--- config.mk ---
export PLATFORM = asap7
export DESIGN_NAME = reg8_bank_sequencer
export DESIGN_NICKNAME = d
export VERILOG_FILES = /design/src/rtl/reg8_bank_sequencer.sv
export SDC_FILE = /design/constraint.sdc
export NUM_CORES = 1
export LEC_CHECK = 0
export ABC_AREA = 1
export BUFFER_PORTS_ARGS = -buffer_cell BUFx2_ASAP7_75t_R
export CORE_MARGIN = 1.5
export CORE_UTILIZATION = 44
export CORNER = TC
export CTS_BUF_LIST = BUFx8_ASAP7_75t_R
export DETAILED_ROUTE_END_ITERATION = 12
export GPL_ROUTABILITY_DRIVEN = 0
export PLACE_DENSITY_LB_ADDON = 0.08
export REMOVE_ABC_BUFFERS = 1
export SLEW_MARGIN = 20
export SYNTH_ARGS = -nofsm -noshare
export SYNTH_HDL_FRONTEND = slang
export SYNTH_SLANG_ARGS = --single-unit
--- constraint.sdc ---
# times in ps, capacitances in fF
create_clock -name clk -period 370 [get_ports clk]
set_input_delay 37 -clock clk [delete_from_list [all_inputs] [get_ports clk]]
set_output_delay 37 -clock clk [all_outputs]
set_load 5 [all_outputs]
--- src/rtl/reg8_bank_sequencer.sv ---
// reg8_bank_sequencer: single-command sequencer driving an external register bank.
// Accepts one command at a time (LOAD_IMM, ADD, SUB, READ), reads operands through
// the bank read ports, writes results through the bank write port and presents a
// response that is held until consumed.
//
// Ports:
//   clk, rst                     clock, asynchronous active-high reset
//   cmd_valid / cmd_ready        command handshake
//   cmd_op                       00 LOAD_IMM, 01 ADD, 10 SUB, 11 READ
//   cmd_dst, cmd_src1, cmd_src2  register addresses
//   cmd_imm                      immediate for LOAD_IMM
//   write_enable/addr/data       bank write port (one-cycle strobe)
//   reg_addr_1/2, reg_data_1/2   bank read ports (data combinational from address)
//   rsp_valid / rsp_ready        response handshake
//   rsp_data1, rsp_data2         response data
//   rsp_flag                     carry (ADD) or borrow (SUB)
module reg8_bank_sequencer #(
  parameter int unsigned DATA_W = 8,
  parameter int unsigned ADDR_W = 3
) (
  input  logic              clk,
  input  logic              rst,
  input  logic              cmd_valid,
  output logic              cmd_ready,
  input  logic [1:0]        cmd_op,
  input  logic [ADDR_W-1:0] cmd_dst,
  input  logic [ADDR_W-1:0] cmd_src1,
  input  logic [ADDR_W-1:0] cmd_src2,
  input  logic [DATA_W-1:0] cmd_imm,
  output logic              write_enable,
  output logic [ADDR_W-1:0] write_addr,
  output logic [DATA_W-1:0] write_data,
  output logic [ADDR_W-1:0] reg_addr_1,
  output logic [ADDR_W-1:0] reg_addr_2,
  input  logic [DATA_W-1:0] reg_data_1,
  input  logic [DATA_W-1:0] reg_data_2,
  output logic              rsp_valid,
  input  logic              rsp_ready,
  output logic [DATA_W-1:0] rsp_data1,
  output logic [DATA_W-1:0] rsp_data2,
  output logic              rsp_flag
);

  localparam logic [1:0] OpLoad = 2'b00;
  localparam logic [1:0] OpAdd  = 2'b01;
  localparam logic [1:0] OpSub  = 2'b10;
  localparam logic [1:0] OpRead = 2'b11;

  typedef enum logic [1:0] {StIdle, StRead, StWrite, StResp} state_t;

  state_t            state_q, state_d;
  logic [1:0]        op_q;
  logic [DATA_W-1:0] op1_q, op2_q;
  logic [DATA_W-1:0] add_w;
  logic              carry;
  logic              accept;

  assign accept = cmd_valid & cmd_ready;

  // Carry out of the MSB is present exactly when the truncated sum wraps below op1.
  assign add_w = op1_q + op2_q;
  assign carry = (add_w < op1_q);

  always_ff @(posedge clk or posedge rst) begin
    if (rst) begin
      state_q <= StIdle;
    end else begin
      state_q <= state_d;
    end
  end

  always_comb begin
    state_d = state_q;
    unique case (state_q)
      StIdle:  if (accept) state_d = (cmd_op == OpLoad) ? StWrite : StRead;
      StRead:  state_d = (op_q == OpRead) ? StResp : StWrite;
      StWrite: state_d = StResp;
      StResp:  if (rsp_ready) state_d = StIdle;
      default: state_d = StIdle;
    endcase
  end

  // All outputs are registered; strobes are decoded from the next state so they
  // line up with the state they belong to.
  always_ff @(posedge clk or posedge rst) begin
    if (rst) begin
      cmd_ready    <= 1'b0;
      write_enable <= 1'b0;
      write_addr   <= '0;
      write_data   <= '0;
      reg_addr_1   <= '0;
      reg_addr_2   <= '0;
      rsp_valid    <= 1'b0;
      rsp_data1    <= '0;
      rsp_data2    <= '0;
      rsp_flag     <= 1'b0;
      op_q         <= OpLoad;
      op1_q        <= '0;
      op2_q        <= '0;
    end else begin
      cmd_ready    <= (state_d == StIdle);
      write_enable <= (state_d == StWrite);
      rsp_valid    <= (state_d == StResp);
      unique case (state_q)
        StIdle: begin
          if (accept) begin
            op_q       <= cmd_op;
            write_addr <= cmd_dst;
            reg_addr_1 <= cmd_src1;
            reg_addr_2 <= cmd_src2;
            if (cmd_op == OpLoad) write_data <= cmd_imm;
          end
        end
        StRead: begin
          op1_q <= reg_data_1;
          op2_q <= reg_data_2;
          if (op_q == OpRead) begin
            rsp_data1 <= reg_data_1;
            rsp_data2 <= reg_data_2;
            rsp_flag  <= 1'b0;
          end else if (op_q == OpAdd) begin
            write_data <= reg_data_1 + reg_data_2;
          end else begin
            write_data <= reg_data_1 - reg_data_2;
          end
        end
        StWrite: begin
          rsp_data1 <= write_data;
          rsp_data2 <= '0;
          if (op_q == OpAdd) begin
            rsp_flag <= carry;
          end else if (op_q == OpSub) begin
            rsp_flag <= (op2_q > op1_q);
          end else begin
            rsp_flag <= 1'b0;
          end
        end
        StResp: begin
        end
        default: begin
        end
      endcase
    end
  end

endmodule
# Word-level counts from Yosys, hierarchy flattened
# Index checks and enable logic that the tools add are counted.
# op_classes
addsub	3
reduce_logical	8
order_cmp	2
n_bitwise	1
eq_ne	12
n_mux	18
# op_table
operator	count
$mux W8	6
$pmux W8 S2	3
$add A8 B8 Y8	2
$eq A2 B2 Y1 const B	6
$gt A8 B8 Y1	1
$lt A8 B8 Y1	1
$ne A2 B2 Y1 const B	4
$pmux W2 S4	1
$sub A8 B8 Y8	1
$logic_not A2 Y1	3
$mux W2	3
$eq A2 B1 Y1 const B	2
$mux W1	4
$reduce_and A2 Y1	2
$reduce_and A4 Y1	1
$reduce_bool A2 Y1	2
$pmux W1 S2	1
$and A1 B1 Y1	1
# totals
in_bits	39
word_cells	58
register_bits	57
output_inout_bits	37

# Depth between registers and ports, before layout
# Gate-level depths: netlist of the first run.
# logic_depth
word_depth	5
ltp_mapped	18
depth_no_buf	18

# Worst setup path after synthesis of the first run
# OpenSTA, ideal clock, no wires.
# synth_timing
path_kind	flip-flop to flip-flop
startpoint	register op_q[1]
endpoint	register write_data[7]
period_less_slack_ps	417.2
path_slack_ps	-47.2
t_arrival_ps	395.7
path_buffers	0
stages_incl_launch_ff	19
cell_sequence	DFFASRHQNx1 > INVx4 > NOR2x2 > INVx6 > NAND2x1 > XOR2x2 > FAx1 > INVx1 > FAx1 > INVx1 > NAND2x1 > OAI21x1 > NAND2x1 > AOI21x1 > NOR2x1 > OAI21x1 > AND2x2 > OAI21x1 > NAND2x2
# synth_via
elab_chain_len	4
# synth_lines
item	line	text
from (decl)	52	logic [1:0] op_q;
from (signal assigned)	97	op_q <= OpLoad;
from (signal assigned)	107	op_q <= cmd_op;
$eq A2 B1 Y1	121	end else if (op_q == OpAdd) begin
$mux W8	121	
$mux W8	117	if (op_q == OpRead) begin
$pmux W8 S2	104	unique case (state_q)
to (signal assigned)	111	if (cmd_op == OpLoad) write_data <= cmd_imm;
to (signal assigned)	122	write_data <= reg_data_1 + reg_data_2;
to (signal assigned)	124	write_data <= reg_data_1 - reg_data_2;
to (decl)	32	output logic [DATA_W-1:0] write_data,
# Several ways; a longest one is shown, not always the timed one. The select of a mux whose other input is x is not followed.
# A chain may end at the register's enable or synchronous reset.

# Worst setup path in the final report of the first run
# Ends and elaborated chain as after synthesis.

==> results_dict.tcl, run 1 <==
set metrics [dict create \
    htree_levels 3 \
    fin_crit_ps 399 \
    cts_tree "built" \
    n_antenna_cell 0 \
    dp_hpwl_um 914 \
    busiest_layer "M2" \
    synth_top_area_share_pct 40.6 \
    tightest_slew_ps 103 \
    rsz0062_at_grt "yes" \
    die_w_um 14.0 \
    r2r_setup_slack_ps -29 \
    routedWlPerCell_um 1.82 \
    yosys.area.top_type "DFFASRHQNx1" \
    synth_cell_type_count 37 \
    r2r.worst_path.cells 18 \
    core_area_um2 118 \
    r2r_start "op_q[1]" \
    max_clock_freq_mhz 2500 \
    dieArea_um2 196 \
    grt_start_max_net_pins 58 \
    finalSetupTns_ps -88.6 \
    fin_util_pct 56.3 \
    timing.rr.end "write_data[7]" \
    clk_pin_slew_worst_paths_ps 15 \
    io_pins 76 \
    cts_buffer_depth 2 \
    status "complete, but fails checks" \
    row_count 40 \
    grt_use_m3_pct 14.8 \
    setup_slack_ps -29.5 \
    ys_seq_area_share_pct 40.6 \
    start_kind "flip-flop" \
    irDropWorstVdd_mv 8.02 \
    slew-limit-headroom_pct 67.9 \
    first_pass_iters 4 \
    worstSetupEndpointType "flip-flop" \
    num_vias 3938 \
    clk_latency_ps 52 \
    die_h_um 14.0 \
    power_density_mw_per_mm2 20900 \
    routed_via_density 6.12 \
    route.m3.wl_um 565 \
    fill_cells 691 \
    routedLengthm2_um 443 \
    hold_path_end "write_addr[0]" \
    synth_common_cells "79 x INVx1, 57 x DFFASRHQNx1, 57 x NOR2x1, 55 x AO21x1, 23 x NAND2x1" \
    hp-class "in2reg" \
    ys_warn_count 1 \
    drc_errors 0 \
    ys.flop_type "DFFASRHQNx1" \
    hold_path_depth 2 \
    stdcell_count 643 \
    async_flop_share_pct 100 \
    place_inst 623 \
    use_m4_pct 2.92 \
    layout.nets 600 \
    grt.overflow.total 0 \
    avgSynthCellArea_um2 0.129 \
    drive_gt1_share_pct 28.8 \
    m2_usage_pct 16.4 \
    grt_pass1_wl_mm 1.89 \
    start_util_pct 45.0 \
    path_class "reg2reg" \
    dp_slack_ps -33.0 \
    maxCapViolations 0 \
    syn_inst 411 \
    root_buffer "BUFx8" \
    synth_area_um2 53.2 \
    wirelength_mm 1.17 \
    syn_to_final_growth_pct 25.2 \
    timing.final.hold_violations 0 \
    drtAntennaViolNets 0 \
    period_share_pct 108 \
    finClkSkew_ps 2.68 \
    grt_pass1_vias 3807 \
    violations "setup timing" \
    worstHoldStart "cmd_dst[0]" \
    m4_length_um 95 \
    cts.sinks 57 \
    synth-seq-cells 57 \
    portBuffers 75 \
    power_leakage_nw 43.6 \
    finalSetupViolCount 5 \
    crit_fanout 2 \
    drt_iter0_markers 70 \
    cts_made_buffers 9 \
    power.total_mw 1.39 \
    slew_violations 0 \
    cp_data_arrival_time_ps 434 \
    synth_most_common_cell "INVx1" \
    cp.required_ps 404 \
    ys_top_cells_by_area "DFFASRHQNx1 41%, NOR2x1 9.4%, AO21x1 9.0%" \
    grt_usage_pct 7.53 \
]
## area by class of cell
| class | instances | area [µm²] | area share (%) |
|---|---|---|---|
| multi-input combinational | 256 | 26.5 | 39.8 |
| sequential | 57 | 21.6 | 32.4 |
| timing repair buffer | 94 | 7.58 | 11.4 |
| inverter | 83 | 3.82 | 5.73 |
| tie | 57 | 2.49 | 3.74 |
| tap | 80 | 2.33 | 3.50 |
| clock buffer | 11 | 1.92 | 2.89 |
| clock inverter | 5 | 0.365 | 0.547 |
## routing by layer
layer | up-vias | part of all wire [%]
M7 | - | 0
M6 | 0 | 0
M5 | 0 | 5.7
M4 | 64 | 8.1
M3 | 204 | 48
M2 | 2138 | 38
M1 | 1532 | -
## layout by cell type (no fill, tap or decap), drive strengths merged, types with 6 or more instances in the layout
cell type,count
AO32,9
XNOR2,6
DFFASRHQN,57
AND3,16
NAND2,27
NOR2,59
AOI21,13
OAI21,21
TIEHI,57
BUF,105
AND2,16
AO21,55
INV,88
XOR2,7
## worst max-delay path by stage
stage / from / to / slack (ps) / cells past startpoint
after detailed placement: op_q[1] / write_data[6] / -33 / 16
after CTS: op_q[1] / write_data[7] / -31 / 18
after global routing: op_q[1] / write_data[7] / -50 / 18
final: op_q[1] / write_data[7] / -29 / 18
after global placement: op_q[1] / write_data[6] / -29 / 16
after floorplan: op_q[1] / write_data[6] / -51 / 16
## cell families after synthesis
logic type                 count (synthesis)  synth area share, %
and+or+nand+nor                          128                 22.8
AOI/OAI and AO/OA                        109                 21.2
buffers and inverters                     97                 9.59
DFF                                       57                 40.6
xor gates and xnor gates                  13                 3.92
adders and majority gates                  6                 1.89
other                                      1               0.0822
## worst max-delay path: stages, from the launching register on
cell,delay (ps)
DFFASRHQNx1,72
INVx4,15
NOR2x2,16
INVx6,11
NAND2x2,8
XOR2x2,36
FAx1,19
INVx1,17
FAx1,22
INVx1,24
NAND2x1,15
OAI21x1,10
NAND2x1,12
AOI21x1,17
NOR2x1,19
OAI21x1,18
AND2x2,24
OAI21x1,13
NAND2x2,12
## sequential cells by signal (all words and copies together) (netlist names), 2 cells and up
register and count:
op1_q 8, op2_q 8, op_q 2, reg_addr_1 3, reg_addr_2 3, rsp_data1 8
rsp_data2 8, state_q 2, write_addr 3, write_data 8
## power by group
| part | internal (mW) | leakage (nW) | switching [mW] |
|---|---|---|---|
| Sequential | 0.309 | 9.59 | 0.0657 |
| Combinational | 0.347 | 31.0 | 0.488 |
| Clock | 0.105 | 3.01 | 0.0753 |
## timing repair
item,4_1_cts,5_1_grt
hold buffers,0,1
setup endpoints to repair,5,5
endpoints found under the hold margin,0,9
gates resized for setup,2,0
pin swaps,6,2
setup buffers,1,0
## through the flow
step                      hold slack [ps]  area [µm²]
after detailed placement             58.5        63.5
after global placement               57.9        63.5
final                                4.69        66.6
after floorplan                      44.9        54.4
after global routing                0.853        66.6
after CTS                            3.86        65.9
Power figures use the tool's default switching activity.
==> run 2, diff against run 1 <==
--- a/config.mk
+++ b/config.mk
@@ -14,6 +14,7 @@
 export DETAILED_ROUTE_END_ITERATION = 12
 export GPL_ROUTABILITY_DRIVEN = 0
 export PLACE_DENSITY_LB_ADDON = 0.08
+export RECOVER_POWER = 50
 export REMOVE_ABC_BUFFERS = 1
 export SLEW_MARGIN = 20
 export SYNTH_ARGS = -nofsm -noshare
==> run 2 against run 1 <==
  * The run still ends with setup timing unresolved
  * Combinational power about the same
  * Total power down 0.11%
  * Routed wire length about the same
  * Highest routed layer unchanged
==> results_dict.tcl, run 2 (same netlist as run 1, synthesis figures left out) <==
set metrics [dict create \
    status "complete, but fails checks" \
    violations "setup timing" \
    crit_start "op_q[1]" \
    drt_iter0_markers 56 \
    holdWs_ps 4.55 \
    io_pins 76 \
    drtAntennaViolNets 0 \
    maxCapViolations 0 \
    drc_errors 0 \
    irDropWorstVdd_mv 8.01 \
    r2r_start "op_q[1]" \
    die_h_um 14.0 \
    portBuffers 75 \
    dp_hpwl_um 914 \
    rsz0062_at_grt "yes" \
    cts_tree "built" \
    fin_crit_ps 400 \
    grt_pass1_vias 3807 \
    die_w_um 14.0 \
    syn_to_final_growth_pct 24.3 \
    worstHoldStart "cmd_dst[0]" \
    finalSetupViolCount 5 \
    tightest_slew_ps 113 \
    dp_slack_ps -33.0 \
    cts_made_buffers 9 \
    routedLengthm2_um 439 \
    hp-class "in2reg" \
    grt.overflow.total 0 \
    worstPathCellList "INVx4 -> NOR2x2 -> INVx6 -> NAND2x2 -> XOR2x2 -> FAx1 -> INVx1 -> FAx1 -> INVx1 -> NAND2x1 -> OAI21x1 -> NAND2x1 -> AOI21x1 -> NOR2x1 -> OAI21x1 -> AND2x2 -> OAI21x1 -> NAND2x2" \
    start_kind "flip-flop" \
    final_cell_mix "79 x INVx1, 78 x BUFx2, 57 x NOR2x1, 57 x DFFASRHQNx1, 57 x TIEHIx1" \
    clk_pin_slew_worst_paths_ps 15 \
    first_pass_iters 4 \
    start_util_pct 45.0 \
    finClkSkew_ps 2.66 \
    power_leakage_nw 42.7 \
    dieArea_um2 196 \
    route.m3.wl_um 566 \
    crit_path_max_incr_delay_ps 72 \
    n_antenna_cell 0 \
    crit_fanout 2 \
    root_buffer "BUFx8" \
    max_clock_freq_mhz 2500 \
    routed_via_density 6.15 \
    cts.sinks 57 \
    grt_pass1_wl_mm 1.89 \
    timing.final.hold_violations 0 \
    grt_usage_pct 7.53 \
    power_density_mw_per_mm2 21000 \
    slowest_stage "DFFASRHQNx1" \
    layout.nets 600 \
    crit_buf_inv 4 \
    worstSetupEndpointType "flip-flop" \
    period_share_pct 108 \
    cts_buffer_depth 2 \
    clk_latency_ps 52 \
    grt_start_max_net_pins 58 \
    crit_family "simple AND/OR/NAND/NOR gates" \
    path_common_cell "OAI21x1" \
    m4_length_um 102 \
    finalSetupTns_ps -89.0 \
    final_common_cell "INVx1" \
    setup_slack_ps -29.7 \
    routedWlPerCell_um 1.83 \
    cp.required_ps 405 \
    drive_gt1_share_pct 28.6 \
    num_vias 3957 \
    path_class "reg2reg" \
    slew_violations 0 \
    cp_data_arrival_time_ps 434 \
    wirelength_mm 1.17 \
    row_count 40 \
    core_area_um2 118 \
    slew-limit-headroom_pct 64.7 \
    htree_levels 3 \
]
run 2: what timing repair did:
item,CTS,global route
setup buffers,1,0
endpoints found under the hold margin,0,9
pin swaps,6,2
setup endpoints to repair,5,5
gates resized for setup,2,0
hold buffers,0,1
run 2: final cells by class:
type	count	area, µm²
Fill cell	690	52.3
Inverter	83	3.81
Sequential cell	57	21.6
Clock inverter	5	0.365
Tie cell	57	2.49
Multi-Input combinational cell	256	26.5
Timing Repair Buffer	94	7.09
Clock buffer	11	1.92
Tap cell	80	2.33
run 2: worst paths after layout:
kind / to / slack (ps) / depth (start not counted)
setup reg to reg: write_data[7] / -30 / 18
min in group asynchronous: reg_addr_1[0] / 17 / 3
hold reg to reg: rsp_data1[1] / 59 / 1
setup / recovery: write_data[7] / -30 / 18
max in group asynchronous: op1_q[2] / 248 / 4
hold / removal: write_addr[0] / 5 / 2
run 2: report_power, final:
part | internal [mW] | switching [mW]
combinational | 0.346 | 0.488
sequential | 0.309 | 0.0657
clock | 0.105 | 0.0759
run 2: routing by layer:
metal  vias to the layer above  track usage [%]  part of all wire (%)
M4                          62             2.92                   8.7
M7                           -                0                     0
M2                        2146             16.4                    37
M3                         217             14.8                    48
M1                        1532                -                     -
M6                           0                0                     0
M5                           0             2.92                   5.6
run 2: stage by stage:
stage	cells	instance area, µm²	total power, mW	util (%)
floorplan	453	54.4	1.04	-
global placement	623	63.5	1.21	53.6
detailed placement	623	63.5	1.21	53.6
CTS	640	65.9	1.40	55.7
global route	643	66.1	1.45	55.9
finish	643	66.1	1.39	55.9
run 2: worst register-to-register path, stage delays in order, from the launching register on:
cell and delay, ps:
DFFASRHQNx1 72, INVx4 15, NOR2x2 16, INVx6 12, NAND2x2 8, XOR2x2 36
FAx1 19, INVx1 17, FAx1 22, INVx1 24, NAND2x1 15, OAI21x1 10
NAND2x1 12, AOI21x1 17, NOR2x1 20, OAI21x1 18, AND2x2 24, OAI21x1 13
NAND2x2 12
==> run 3, diff against run 2 <==
==> constraint.sdc (replaced) <==
# times in ps, capacitances in fF
create_clock -name clk -period 460 [get_ports clk]
set_input_delay 46 -clock clk [delete_from_list [all_inputs] [get_ports clk]]
set_output_delay 46 -clock clk [all_outputs]
set_load 5 [all_outputs]
==> run 3 against run 2 <==
  * The flow now finishes without violations
  * Global-route usage decreased by 0.22 points
  * Register-to-register slack better by 67 ps
  * First-iteration DRC count grew 80%
  * Count of clock-buffer cells in the layout shrank 1
  * Combinational power decreased by 22%
  * Total power down 22%
  * Sequential cell count did not move
  * Clock skew about the same
  * Sequential share of layout area grew 0.67 points
  * Non-clock buffer count shrank 13
  * Hold slack better by 9.3 ps
  * Die area unchanged
  * Critical path type unchanged
  * Largest cell class unchanged
==> results_dict.tcl, run 3 (same netlist as run 1, synthesis figures left out) <==
set metrics [dict create \
    portBuffers 75 \
    hp-class "in2reg" \
    layout.nets 587 \
    routedWlPerCell_um 1.82 \
    die_w_um 14.0 \
    core_area_um2 118 \
    power_density_mw_per_mm2 16800 \
    fill_cells 700 \
    clk_pin_slew_worst_paths_ps 15 \
    irDropWorstVdd_mv 7.89 \
    cts_tree "built" \
    cp_data_arrival_time_ps 457 \
    power.total_mw 1.09 \
    grt_pass1_wl_mm 1.82 \
    maxCapViolations 0 \
    routed_via_density 6.11 \
    htree_levels 3 \
    drive_gt1_share_pct 26.5 \
    wirelength_mm 1.15 \
    drc_errors 0 \
    worstSetupEndpointType "flip-flop" \
    period_share_pct 92.0 \
    ctsHoldBuffers 0 \
    row_count 40 \
    dp_hpwl_um 906 \
    num_vias 3847 \
    slew_violations 0 \
    cts_made_buffers 9 \
    max_clock_freq_mhz 2360 \
    final_cell_mix "80 x INVx1, 77 x BUFx2, 57 x NOR2x1, 57 x DFFASRHQNx1, 57 x TIEHIx1" \
    cp.required_ps 494 \
    n_antenna_cell 0 \
    start_util_pct 45.0 \
    path_class "reg2reg" \
    tightest_slew_ps 194 \
    rsz0062_at_grt "no" \
    start_kind "flip-flop" \
    syn_to_final_growth_pct 21.8 \
    grt_use_m3_pct 14.2 \
    dieArea_um2 196 \
    drt_iter0_markers 101 \
    m2_usage_pct 15.8 \
    cts_setup_buffers 0 \
    crit_fanout 7 \
    clk_latency_ps 53 \
    use_m4_pct 2.30 \
    finalSetupViolCount 0 \
    status "finished clean" \
    io_pins 76 \
    fin_crit_ps 423 \
    drtAntennaViolNets 0 \
    grt_pass1_vias 3696 \
    cts_buffer_depth 2 \
    grt_usage_pct 7.31 \
    first_pass_iters 4 \
    cts.sinks 57 \
    timing.final.hold_violations 0 \
    slew-limit-headroom_pct 39.4 \
    final_common_cell "INVx1" \
    busiest_layer "M2" \
    finalSetupTns_ps 0 \
    post_cts_resize_count 0 \
    grt.overflow.total 0 \
    root_buffer "BUFx8" \
    grt_start_max_net_pins 31 \
    finClkSkew_ps 2.61 \
    die_h_um 14.0 \
    power_leakage_nw 40.9 \
]
run 3: path summary, 6_finish.rpt:
kind	start	endpoint	slack (ps)	cells after the start
worst min register to register	rsp_data1[1]	rsp_data1[1]	59	1
worst max-delay path	op_q[1]	write_data[7]	37	18
max in group asynchronous	rst	rsp_data2[7]	308	3
worst max register to register	op_q[1]	write_data[7]	37	18
worst min-delay path	cmd_src2[1]	reg_addr_2[1]	14	2
min in group asynchronous	rst	reg_addr_1[0]	29	2
run 3: worst max-delay path: stages, from the launching register on:
cell and delay [ps]:
DFFASRHQNx1 78, INVx4 17, NOR2x2 17, INVx6 17
NAND2x1 12, XOR2x2 30, FAx1 23, INVx1 18
FAx1 27, INVx1 24, NAND2x1 18, OAI21x1 14
NAND2x1 14, AOI21x1 13, NOR2x1 20, OAI21x1 15
OAI21x1 15, OAI21x1 17, NAND2x2 12
run 3: layout make-up:
| cell class | instances | area [µm²] | share of cell area (%) |
|---|---|---|---|
| clock buffer | 10 | 1.75 | 2.70 |
| sequential | 57 | 21.6 | 33.3 |
| inverter | 83 | 3.79 | 5.85 |
| tap | 80 | 2.33 | 3.60 |
| timing repair buffer | 81 | 5.96 | 9.20 |
| clock inverter | 6 | 0.408 | 0.630 |
| tie | 57 | 2.49 | 3.85 |
| multi-input combinational | 256 | 26.5 | 40.8 |
run 3: routing by layer:
layer	part of all wire, %	wire [µm]
M2	39	445
M3	48	546
M4	7.0	80
M5	6.4	73
M6	0	0
M7	0	0
run 3: power breakdown:
group	switching (mW)	internal, mW	total [mW]
Combinational	0.385	0.264	0.649
Sequential	0.0543	0.249	0.303
Clock	0.0603	0.0777	0.138
run 3: through the flow:
step / cell area, µm² / setup slack (ps) / cells / utilization [%] / hold slack, ps
final: 64.8 / 36.9 / 630 / 54.7 / 13.8
after global routing: 64.8 / 17.0 / 630 / 54.7 / 10.7
after CTS: 65.2 / 36.1 / 630 / 55.1 / 11.5
after detailed placement: 63.1 / 35.8 / 614 / 53.3 / 59.1
after global placement: 62.5 / 39.6 / 612 / 52.8 / 58.3
after floorplan: 54.4 / 38.8 / 453 / - / 53.9
